===== config.mk =====
export PLATFORM = ihp-sg13g2
export DESIGN_NAME = next_pc_unit
export DESIGN_NICKNAME = d
export VERILOG_FILES = /design/src/rtl/next_pc_unit.sv
export SDC_FILE = /design/constraint.sdc
export NUM_CORES = 1
export LEC_CHECK = 0
export ABC_AREA = 0
export BUFFER_PORTS_ARGS = -buffer_cell sg13g2_buf_2
export CAP_MARGIN = 0
export CORE_AREA = 20 20 178 181
export CTS_BUF_LIST = sg13g2_buf_8
export CTS_CLUSTER_SIZE = 6
export DETAILED_ROUTE_END_ITERATION = 6
export DIE_AREA = 0 0 198 201
export HOLD_SLACK_MARGIN = 0.12
export PLACE_DENSITY_LB_ADDON = 0.12
export SYNTH_ARGS = -nofsm -noshare
export SYNTH_HDL_FRONTEND = slang
export SYNTH_SLANG_ARGS = --single-unit

===== constraint.sdc =====
create_clock -name clk -period 2.3 [get_ports clk]
set_input_delay 0.115 -clock clk [delete_from_list [all_inputs] [get_ports clk]]
set_output_delay 0.115 -clock clk [all_outputs]
set_load 0.02 [all_outputs]

===== src/rtl/next_pc_unit.sv =====
// Registered next-PC generator for the fetch stage. Priority is stall, then live redirect,
// then pending redirect, then predictor hit, then the sequential PC. Also keeps saturating statistics.
module next_pc_unit #(
  parameter int              XLEN     = 32,
  parameter logic [XLEN-1:0] RESET_PC = '0,
  parameter int              INC      = 4,
  parameter int              NUM_PRED = 2,
  parameter int              CNT_W    = 16
) (
  input  logic                     clk,
  input  logic                     rst_n,
  input  logic                     stall_i,
  input  logic                     redirect_valid_i,
  input  logic [XLEN-1:0]          redirect_pc_i,
  input  logic [NUM_PRED-1:0]      pred_hit_i,
  input  logic [NUM_PRED*XLEN-1:0] pred_tgt_i,
  output logic [XLEN-1:0]          pc_o,
  output logic [XLEN-1:0]          pc_inc_o,
  output logic [1:0]               src_o,
  output logic                     flush_o,
  output logic                     pend_o,
  output logic [CNT_W-1:0]         redirect_cnt_o,
  output logic [CNT_W-1:0]         pred_cnt_o
);

  localparam logic [1:0] SRC_HOLD = 2'd0;
  localparam logic [1:0] SRC_SEQ  = 2'd1;
  localparam logic [1:0] SRC_PRED = 2'd2;
  localparam logic [1:0] SRC_RDR  = 2'd3;

  logic [XLEN-1:0]  pc_reg, pc_next;
  logic [1:0]       src_reg, src_next;
  logic             flush_reg, flush_next;
  logic             pend_reg, pend_next;
  logic [XLEN-1:0]  pend_pc_reg, pend_pc_next;
  logic [CNT_W-1:0] redirect_cnt_reg, redirect_cnt_next;
  logic [CNT_W-1:0] pred_cnt_reg, pred_cnt_next;

  logic [XLEN-1:0]  pred_tgt_arr [NUM_PRED];
  logic [XLEN-1:0]  pred_sel;
  logic             pred_any;
  logic [XLEN-1:0]  pc_seq;

  genvar gi;
  generate
    for (gi = 0; gi < NUM_PRED; gi++) begin : g_tgt
      assign pred_tgt_arr[gi] = pred_tgt_i[gi*XLEN +: XLEN];
    end
  endgenerate

  // Scan from the top index down so the lowest set bit is the last one written.
  always_comb begin
    pred_sel = '0;
    pred_any = 1'b0;
    for (int k = NUM_PRED - 1; k >= 0; k--) begin
      if (pred_hit_i[k]) begin
        pred_sel = pred_tgt_arr[k];
        pred_any = 1'b1;
      end
    end
  end

  assign pc_seq = pc_reg + XLEN'(INC);

  always_comb begin
    pc_next           = pc_reg;
    src_next          = SRC_HOLD;
    flush_next        = 1'b0;
    pend_next         = pend_reg;
    pend_pc_next      = pend_pc_reg;
    redirect_cnt_next = redirect_cnt_reg;
    pred_cnt_next     = pred_cnt_reg;
    if (stall_i) begin
      if (redirect_valid_i) begin
        pend_next    = 1'b1;
        pend_pc_next = {redirect_pc_i[XLEN-1:1], 1'b0};
      end
    end else if (redirect_valid_i || pend_reg) begin
      pc_next    = redirect_valid_i ? {redirect_pc_i[XLEN-1:1], 1'b0} : pend_pc_reg;
      src_next   = SRC_RDR;
      flush_next = 1'b1;
      pend_next  = 1'b0;
      if (redirect_cnt_reg != '1) redirect_cnt_next = redirect_cnt_reg + 1'b1;
    end else if (pred_any) begin
      pc_next  = pred_sel;
      src_next = SRC_PRED;
      if (pred_cnt_reg != '1) pred_cnt_next = pred_cnt_reg + 1'b1;
    end else begin
      pc_next  = pc_seq;
      src_next = SRC_SEQ;
    end
  end

  always_ff @(posedge clk or negedge rst_n) begin
    if (!rst_n) begin
      pc_reg           <= RESET_PC;
      src_reg          <= SRC_HOLD;
      flush_reg        <= 1'b0;
      pend_reg         <= 1'b0;
      pend_pc_reg      <= '0;
      redirect_cnt_reg <= '0;
      pred_cnt_reg     <= '0;
    end else begin
      pc_reg           <= pc_next;
      src_reg          <= src_next;
      flush_reg        <= flush_next;
      pend_reg         <= pend_next;
      pend_pc_reg      <= pend_pc_next;
      redirect_cnt_reg <= redirect_cnt_next;
      pred_cnt_reg     <= pred_cnt_next;
    end
  end

  assign pc_o           = pc_reg;
  assign pc_inc_o       = pc_seq;
  assign src_o          = src_reg;
  assign flush_o        = flush_reg;
  assign pend_o         = pend_reg;
  assign redirect_cnt_o = redirect_cnt_reg;
  assign pred_cnt_o     = pred_cnt_reg;

endmodule


# After elaboration in Yosys (flattened, before gate mapping)

Cells that the tools add are included.

Bits in registers: 100
Output and inout port bits: 100
Logic and storage cells: 35

Add/sub/neg operators: 3
Equal/unequal tests: 3
Mux-type cells: 15
Bitwise gates (word level): 2
Reductions and logical operators: 5

Operators by type and width:

| kind                                                  | count |
|---|---|
| two-way mux 32 bit                                    | 5 |
| adder 16 x 1 -> 16 bit, second input constant         | 2 |
| adder 32 x 3 -> 32 bit, second input constant         | 1 |
| inequality test 16 bit, second input constant         | 2 |
| two-way mux 1 bit                                     | 7 |
| two-way mux 2 bit                                     | 3 |
| AND reduction 4 bit                                   | 1 |
| AND reduction 3 bit                                   | 1 |
| inequality test 2 x 1 -> 1 bit, second input constant | 1 |
| NOT 1 bit                                             | 2 |
| AND reduction 2 bit                                   | 1 |
| nonzero test 2 bit                                    | 1 |
| logical OR 1 bit                                      | 1 |

# Logic depth before layout (Yosys ltp)

Gate-level depths: netlist of the first run.

Depth after elaboration: 5
Mapped depth: 8

# Worst setup path after synthesis of the first run

No wires, ideal clock.

Path type: register -> output
Start point: reg pc_reg[2], in the netlist pc_o[2]
End point: out pc_inc_o[31]
Arrival time: 1.419 ns
Slack: 0.766 ns
Stages on the path, launching flop included: 9
Cell sequence: dfrbpq_1 > buf_16 > nand4_1 > buf_4 > nor4_2 > and4_1 > buf_1 > nand2_1 > xnor2_1

Longest elaborated chain between the ends: 1

Ends and longest elaborated chain:

| element                | line | RTL |
|---|---|---|
| from (decl)            | 31   | `logic [XLEN-1:0] pc_reg, pc_next;` |
| from (signal assigned) | 104  | `pc_reg <= pc_next;` |
| adder 32 x 3 -> 32 bit | 63   | `assign pc_seq = pc_reg + XLEN'(INC);` |
| to (decl)              | 18   | `output logic [XLEN-1:0] pc_inc_o,` |

Every way passes these cells.

# Worst setup path after layout of the first run

Start point: reg pc_reg[9], in the netlist pc_o[9]
End point: out pc_inc_o[29]

Same word-level chain as after synthesis.

==> results of run 1 <==
-- cell families (layout without fill, tap and decap cells) --
family / Yosys count / in the layout / share of synthesized area [%]
AOI/OAI and AO/OA: 140 / 140 / 13.4
buffers and inverters: 93 / 369 / 6.13
muxes: 40 / 40 / 6.57
DFF: 100 / 100 / 44.4
and+or+nand+nor: 272 / 272 / 22.7
xor gates and xnor gates: 52 / 52 / 6.83
-- layout make-up --
| class | count | area share (%) |
|---|---|---|
| clock buffer | 17 | 2.88 |
| clock inverter | 12 | 0.469 |
| multi-input combinational | 504 | 39.3 |
| timing repair buffer | 297 | 20.5 |
| inverter | 43 | 1.68 |
| sequential | 100 | 35.2 |
-- worst register-to-register path, stage by stage (launching register included) --
cell	delay, ns
dfrbpq_1	0.24
nand3_1	0.28
nor4_2	0.42
nand4_1	0.39
a21o_1	0.18
a221oi_1	0.12
-- per-stage QoR --
step,area [um2],utilization [%]
global placement,12900,52.8
global route,13900,57.0
floorplan,11000,-
CTS,13900,57.0
detailed placement,12900,52.8
finish,13900,57.0
-- layer usage --
layer   global-route usage, %  vias up  wire [um]
Metal1                      -     3085          -
Metal5                      0        -          1
Metal2                   23.4     2825      14800
Metal4                  0.102        2        895
Metal3                   17.6      137      14900
-- worst paths after layout --
path,to,slack [ns],startpoint,depth (start not counted)
worst max-delay path,pc_inc_o[29],0.34,pc_o[9],5
worst min-delay path,pc_o[15],0.15,pred_tgt_i[47],3
worst max register to register,pc_o[29],0.52,pc_o[9],5
worst min register to register,pend_pc_reg[0],0.28,pend_pc_reg[0],1
max in group asynchronous,pc_o[19],1.09,rst_n,5
min in group asynchronous,redirect_cnt_o[10],0.49,rst_n,2
-- synth_stat cells (all sizes together) --
cell,number,share of area [%]
a221oi,26,3.4
dfrbpq,100,44
or3,1,0.12
and3,5,0.58
and4,6,0.79
and2,18,1.5
o21ai,56,4.6
nor2,40,2.7
xor2,15,2.0
or2,9,0.74
buf,50,4.0
a21o,10,1.2
or4,1,0.15
a22oi,19,1.9
nand3b,5,0.58
nand2b,32,2.6
inv,43,2.1
nor2b,9,0.74
nor3,36,3.0
nand3,41,3.4
xnor2,37,4.9
nor4,11,1.4
mux2,40,6.6
a21oi,29,2.4
nand2,37,2.5
nand4,21,2.1
-- power groups by stage --
stage               clock network, W  registers [W]  logic, W
finish                       0.00102        0.00283   0.00101
global route                 0.00109        0.00286   0.00110
CTS                          0.00103        0.00283   0.00102
detailed placement                 0        0.00285  0.000978
global placement                   0        0.00284  0.000966
floorplan                          0        0.00290  0.000478
==> results.sh, run 1 <==
export IMPL_fin_crit_ns=1.96
export IMPL_routed_wl_um=30600
export IMPL_combPwrFrac_pct=20.8
export IMPL_p_sw_w=0.00120
export IMPL_n_tap_cell=0
export IMPL_clock_fmax_mhz=511
export IMPL_tightest_slew_ns=0.603
export IMPL_hold_buffers=35
export IMPL_total_power_w=0.00486
export IMPL_finalSetupTns_ns=0
export IMPL_area_delta_synth_final_pct=26.0
export IMPL_diodes=0
export IMPL_rows=41
export IMPL_layout_common_cells="203 x buf_2, 100 x dfrbpq_1, 58 x buf_1"
export IMPL_grt_total_usage_pct=10.1
export IMPL_grt_ovfl_total=0
export IMPL_postSynthCellCount=697
export IMPL_dp_hpwl_um=24800
export IMPL_dpl_worst_slack_ns=0.561
export IMPL_htreeDepth=4
export IMPL_p_leak_nw=734
export IMPL_worstSetupPathType="register to primary output"
export IMPL_setup_viol=0
export IMPL_p_sw_share_pct=24.7
export IMPL_cts_tree="done"
export IMPL_intPower_w=0.00366
export IMPL_maxCapViolations=0
export IMPL_wl_per_cell_um=31.5
export IMPL_cp_top_family="simple AND/OR/NAND/NOR gates"
export IMPL_insertion_delay_ns=0.24
export IMPL_cts_buffers=17
export IMPL_portBuffers=200
export IMPL_max_clock_path_buffers=2
export IMPL_firstDrtPassIters=4
export IMPL_placedCellCount=909
export IMPL_cp_required_ns=2.18
export IMPL_fin_nets=1065
export IMPL_violations="max-fanout violations"
export IMPL_critPathMaxStageDelay_ns=0.41
export IMPL_clkPwrFrac_pct=20.9
export IMPL_end_kind="primary output"
export IMPL_timing_hold_ws_ns=0.146
export IMPL_p_per_area_nw_per_um2=349
export IMPL_finClkSkew_ns=0.00840
export IMPL_grt_pass1_vias=6320
export IMPL_syn_area_per_cell_um2=15.8
export IMPL_vias=6049
export IMPL_start_util_pct=45.3
export IMPL_min_path_type="input pin to register"
export IMPL_cp_max_fo=7
export IMPL_drv_fanout=1
export IMPL_die_y_um=201
export IMPL_drive_above_1_share_pct=23.3
export IMPL_viasPerCell=6.22
export IMPL_core_area_um2=24400
export IMPL_rsz0062_at_grt="false"
export IMPL_cts_clk_slew_worst_paths_ns=0.03
export IMPL_antenna_found_initial=0
export IMPL_start_kind="register"
export IMPL_syn_cell_area_um2=11000
export IMPL_period_share_pct=85.2
export IMPL_worstPathCellList="nand3_1, nor4_2, nand4_1, xnor2_1, buf_2"
export IMPL_place_gp_congestion=0.574
export IMPL_clock_sinks=100
export IMPL_slew_limit_headroom_pct=76.0
export IMPL_pin_count=202
export IMPL_die_w_um=198
export IMPL_synth_distinct_cells=33
export IMPL_cpMaxStageDelayCell="nor4_2"
export IMPL_grt_max_degree=17
export IMPL_yosys_warnings=1
export IMPL_syn_num_nets=799
export IMPL_cts_root_buf="buf_8"
export IMPL_layoutNonFillerInstCount=973
export IMPL_ant_nets=0
export IMPL_regArea_um2=4900
export IMPL_multi_input_area_um2=5470
export IMPL_num_fill_cells=1374
export IMPL_arrival_ns=1.84
export IMPL_crit_buf_inv=1
export IMPL_cts_resized=0
export IMPL_cts_setup_buffers=0
export IMPL_status="finished, violations left"
export IMPL_p_seq_share_pct=58.3
export IMPL_max_vdd_ir_drop_mv=6.53
export IMPL_grt_pass1_wl_um=45300
export IMPL_synth_seq_cells=100
export IMPL_final_hold_violation_count=0
export IMPL_fin_ws_ns=0.341
export IMPL_synth_sequential_area_ratio_pct=44.4
export IMPL_drt_iter0_drc=412
export IMPL_final_common_cell="buf_2"
export IMPL_die_area_um2=39800
export IMPL_drc_errors=0
export IMPL_slew_violations=0
(Power assumes the default switching activity.)
==> inputs of run 2 (changes only) <==
clock period = 2.03 ns   (was 2.3 ns; I/O delays follow)
==> results.sh, run 2 (synthesized netlist as in run 1, its figures left out) <==
export IMPL_status="finished, violations left"
export IMPL_n_tap_cell=0
export IMPL_cts_root_buf="buf_8"
export IMPL_clkPwrFrac_pct=20.9
export IMPL_finClkSkew_ns=0.00525
export IMPL_min_path_type="input pin to register"
export IMPL_portBuffers=200
export IMPL_cts_resized=0
export IMPL_start_util_pct=45.3
export IMPL_slew_violations=0
export IMPL_firstDrtPassIters=5
export IMPL_drt_iter0_drc=322
export IMPL_routed_wl_um=30800
export IMPL_max_vdd_ir_drop_mv=5.25
export IMPL_grt_max_degree=17
export IMPL_p_seq_share_pct=58.1
export IMPL_combPwrFrac_pct=21.0
export IMPL_worstReg2RegEnd="pc_o[29]"
export IMPL_p_sw_w=0.00136
export IMPL_die_area_um2=39800
export IMPL_startpoint="pc_o[4]"
export IMPL_cp_max_fo=7
export IMPL_min_to="pc_o[26]"
export IMPL_core_area_um2=24400
export IMPL_place_gp_congestion=0.570
export IMPL_max_clock_path_buffers=2
export IMPL_critical_path_reg2reg_startpoint="pc_o[18]"
export IMPL_area_delta_synth_final_pct=26.7
export IMPL_p_leak_nw=730
export IMPL_viasPerCell=6.15
export IMPL_finalSetupTns_ns=0
export IMPL_slew_limit_headroom_pct=84.4
export IMPL_layout_common_cells="201 x buf_2, 100 x dfrbpq_1, 69 x buf_1"
export IMPL_diodes=0
export IMPL_pin_count=202
export IMPL_drv_fanout=1
export IMPL_period_share_pct=93.2
export IMPL_dpl_worst_slack_ns=0.355
export IMPL_insertion_delay_ns=0.24
export IMPL_cts_tree="done"
export IMPL_wl_metal3_um=14700
export IMPL_intPower_w=0.00415
export IMPL_wl_metal2_um=15300
export IMPL_fin_nets=1075
export IMPL_fin_ws_ns=0.138
export IMPL_grt_pass1_wl_um=45100
export IMPL_rr_worst_depth=5
export IMPL_setup_viol=0
export IMPL_whs_path_depth=3
export IMPL_cts_buffers=17
export IMPL_p_sw_share_pct=24.7
export IMPL_maxCapViolations=0
export IMPL_final_hold_violation_count=0
export IMPL_wl_per_cell_um=31.3
export IMPL_p_per_area_nw_per_um2=394
export IMPL_rows=41
export IMPL_rsz0062_at_grt="false"
export IMPL_tightest_slew_ns=0.392
export IMPL_worstSetupPathType="register to primary output"
export IMPL_violations="max-fanout violations"
export IMPL_reg2reg_slack_ns=0.31
export IMPL_fin_crit_ns=1.89
export IMPL_start_kind="register"
export IMPL_dp_hpwl_um=25100
export IMPL_grt_ovfl_total=0
export IMPL_vias=6045
export IMPL_die_w_um=198
export IMPL_die_y_um=201
export IMPL_grt_pass1_vias=6353
export IMPL_cp_required_ns=1.93
export IMPL_cts_clk_slew_worst_paths_ns=0.03
export IMPL_end_kind="primary output"
export IMPL_antenna_found_initial=0
export IMPL_hp_start="pred_tgt_i[58]"
export IMPL_clock_sinks=100
export IMPL_arrival_ns=1.79
export IMPL_grt_total_usage_pct=10.2
export IMPL_htreeDepth=4
export IMPL_drc_errors=0
export IMPL_final_common_cell="buf_2"
export IMPL_clock_fmax_mhz=529
export IMPL_drive_above_1_share_pct=22.8
export IMPL_ant_nets=0
export IMPL_dr_wl_metal4_um=811
==> run 2: worst max-delay path: stages, from the launching register on <==
cell      delay (ns)
dfrbpq_1        0.24
nand4_1         0.22
buf_1           0.20
nor4_2          0.32
nand4_1         0.31
xnor2_1         0.15
buf_2           0.11
==> run 2: repair_timing <==
action,in CTS,in global routing
setup endpoints to repair,0,0
endpoints found under the hold margin,38,0
setup buffers,0,0
hold buffers,37,0
==> run 2: how the worst max path moves through the flow <==
stage	end	slack, ns
floorplan	pc_inc_o[31]	0.51
global placement	pc_o[29]	0.42
detailed placement	pc_o[29]	0.36
CTS	pc_inc_o[24]	0.13
global route	pc_inc_o[24]	0.02
finish	pc_inc_o[24]	0.14
==> run 2: metal layers <==
layer / GRT usage, % / up-vias / share of wire (%)
Metal3: 17.1 / 124 / 48
Metal1: - / 3103 / -
Metal5: 0 / - / 0
Metal4: 0.285 / 0 / 2.6
Metal2: 24.1 / 2818 / 50
==> run 2: final cells by class <==
| type | instances | area, um2 |
|---|---|---|
| timing repair buffer | 307 | 2930 |
| clock buffer | 17 | 401 |
| sequential | 100 | 4900 |
| clock inverter | 12 | 65.3 |
| fill | 1384 | 10400 |
| inverter | 43 | 234 |
| multi-input combinational | 504 | 5470 |
==> run 2: power groups by stage <==
stage,clock (W),combinational (W),sequential [W]
2_1_floorplan,0,0.000542,0.00329
3_3_place_gp,0,0.00110,0.00321
3_5_place_dp,0,0.00111,0.00323
4_1_cts,0.00117,0.00117,0.00320
5_1_grt,0.00124,0.00125,0.00323
6_report,0.00115,0.00116,0.00321
==> run 2: through the flow <==
stage / std cells / hold WS, ns / total power (W) / utilization [%] / cell area [um2]
floorplan: 697 / 0.199 / 0.00383 / - / 11000
global placement: 917 / 0.264 / 0.00431 / 53.0 / 12900
detailed placement: 917 / 0.265 / 0.00434 / 53.0 / 12900
CTS: 983 / 0.128 / 0.00554 / 57.4 / 14000
global route: 983 / 0.156 / 0.00573 / 57.4 / 14000
finish: 983 / 0.128 / 0.00551 / 57.4 / 14000
==> inputs of run 3 (changes only) <==
CTS_BUF_LIST = sg13g2_buf_16   (was sg13g2_buf_8)
==> results.sh, run 3 (synthesized netlist as in run 1, its figures left out) <==
export IMPL_drt_iter0_drc=326
export IMPL_layoutNonFillerInstCount=979
export IMPL_final_common_cell="buf_2"
export IMPL_die_area_um2=39800
export IMPL_layout_common_cells="201 x buf_2, 100 x dfrbpq_1, 69 x buf_1"
export IMPL_status="finished, violations left"
export IMPL_grt_total_usage_pct=10.1
export IMPL_tightest_slew_ns=0.382
export IMPL_end_kind="primary output"
export IMPL_cts_setup_buffers=0
export IMPL_drv_fanout=1
export IMPL_grt_pass1_vias=6323
export IMPL_wl_per_cell_um=31.4
export IMPL_clock_fmax_mhz=534
export IMPL_cp_required_ns=1.93
export IMPL_rows=41
export IMPL_start_util_pct=45.3
export IMPL_reg2reg_slack_ns=0.33
export IMPL_fin_crit_ns=1.87
export IMPL_worstSetupEndpoint="pc_inc_o[24]"
export IMPL_antenna_found_initial=0
export IMPL_slew_limit_headroom_pct=84.7
export IMPL_cp_max_fo=7
export IMPL_violations="max-fanout violations"
export IMPL_rsz0062_at_grt="false"
export IMPL_clkPwrFrac_pct=29.7
export IMPL_die_y_um=201
export IMPL_cts_buffers=17
export IMPL_maxCapViolations=0
export IMPL_critical_path_reg2reg_startpoint="pc_o[4]"
export IMPL_p_leak_nw=723
export IMPL_area_delta_synth_final_pct=29.5
export IMPL_cts_tree="done"
export IMPL_firstDrtPassIters=5
export IMPL_die_w_um=198
export IMPL_intPower_w=0.00475
export IMPL_combPwrFrac_pct=18.5
export IMPL_start_kind="register"
export IMPL_setup_viol=0
export IMPL_period_share_pct=92.2
export IMPL_core_area_um2=24400
export IMPL_routed_wl_um=30800
export IMPL_cpMaxStageDelayCell="nor4_2"
export IMPL_portBuffers=200
export IMPL_p_sw_w=0.00146
export IMPL_grt_max_degree=17
export IMPL_n_tap_cell=0
export IMPL_startpoint="pc_o[4]"
export IMPL_p_sw_share_pct=23.5
export IMPL_fin_nets=1071
export IMPL_min_path_type="input pin to register"
export IMPL_p_per_area_nw_per_um2=434
export IMPL_cts_clk_slew_worst_paths_ns=0.03
export IMPL_vias=6073
export IMPL_finalSetupTns_ns=0
export IMPL_hold_buffers=33
export IMPL_worstPathCellList="nand4_1, buf_1, nor4_2, nand4_1, xnor2_1, buf_2"
export IMPL_num_fill_cells=1352
export IMPL_cts_resized=0
export IMPL_p_seq_share_pct=51.7
export IMPL_drive_above_1_share_pct=22.9
export IMPL_clock_sinks=100
export IMPL_critPathMaxStageDelay_ns=0.31
export IMPL_place_gp_congestion=0.570
export IMPL_arrival_ns=1.77
export IMPL_cts_root_buf="buf_16"
export IMPL_final_hold_violation_count=0
export IMPL_htreeDepth=4
export IMPL_worstReg2RegEnd="pc_o[29]"
export IMPL_rr_worst_depth=5
export IMPL_viasPerCell=6.20
export IMPL_ant_nets=0
export IMPL_insertion_delay_ns=0.22
export IMPL_worstSetupPathType="register to primary output"
export IMPL_placedCellCount=917
export IMPL_grt_pass1_wl_um=45000
export IMPL_slew_violations=0
export IMPL_dp_hpwl_um=25100
export IMPL_max_clock_path_buffers=2
export IMPL_pin_count=202
export IMPL_grt_ovfl_total=0
export IMPL_cpMostUsedCell="nand4_1"
export IMPL_max_vdd_ir_drop_mv=6.48
export IMPL_diodes=0
export IMPL_drc_errors=0
export IMPL_finClkSkew_ns=0.00612
==> run 3: cell count changes in the layout (fill, tap and decap cells not counted), sizes merged <==
| cell | before | now |
|---|---|---|
| dlygate4sd3 | 37 | 33 |
==> run 3: routing by layer <==
| layer | up-vias | GRT usage [%] | wire length (um) | share of wire [%] |
|---|---|---|---|---|
| Metal5 | - | 0 | 13 | 0.042 |
| Metal4 | 2 | 0.307 | 1080 | 3.5 |
| Metal3 | 173 | 17.0 | 14500 | 47 |
| Metal2 | 2801 | 24.0 | 15100 | 49 |
| Metal1 | 3097 | - | - | - |
==> run 3: worst min-delay path by stage <==
stage                    from              to  slack (ns)  cells past startpoint
6_report       pred_tgt_i[47]        pc_o[15]        0.13                      3
5_1_grt        pred_tgt_i[47]        pc_o[15]        0.13                      3
4_1_cts        pred_tgt_i[47]        pc_o[15]        0.12                      3
3_5_place_dp   pend_pc_reg[0]  pend_pc_reg[0]        0.27                      1
3_3_place_gp   pend_pc_reg[0]  pend_pc_reg[0]        0.26                      1
2_1_floorplan           rst_n         flush_o        0.20                      0
==> run 3: critical path: cells and delay by family (launching register included) <==
kind	cells	cell delay, ns
AND/OR/NAND/NOR	3	0.85
flip-flops	1	0.24
buffers and inverters	2	0.31
XOR/XNOR	1	0.15
==> run 3: metrics by stage <==
step	power, W	instance area [um2]	worst slack [ns]	hold slack (ns)	util (%)
after global routing	0.00642	14300	0.0395	0.130	58.6
after floorplan	0.00383	11000	0.509	0.199	-
after global placement	0.00431	12900	0.424	0.264	53.0
final	0.00621	14300	0.158	0.132	58.6
after CTS	0.00624	14300	0.150	0.121	58.6
after detailed placement	0.00434	12900	0.355	0.265	53.0
==> run 3: power groups by stage <==
stage | clock, W | sequential (W) | combinational (W)
after floorplan | 0 | 0.00329 | 0.000542
after global placement | 0 | 0.00321 | 0.00110
after detailed placement | 0 | 0.00323 | 0.00111
after CTS | 0.00187 | 0.00321 | 0.00116
after global routing | 0.00194 | 0.00324 | 0.00125
final | 0.00185 | 0.00321 | 0.00115
==> run 3: final cells by class <==
cell class	count	area [um2]	share of cell area, %
multi-input combinational	504	5470	38.2
sequential	100	4900	34.3
timing repair buffer	303	2860	20.0
clock buffer	17	771	5.39
inverter	43	234	1.64
clock inverter	12	65.3	0.457
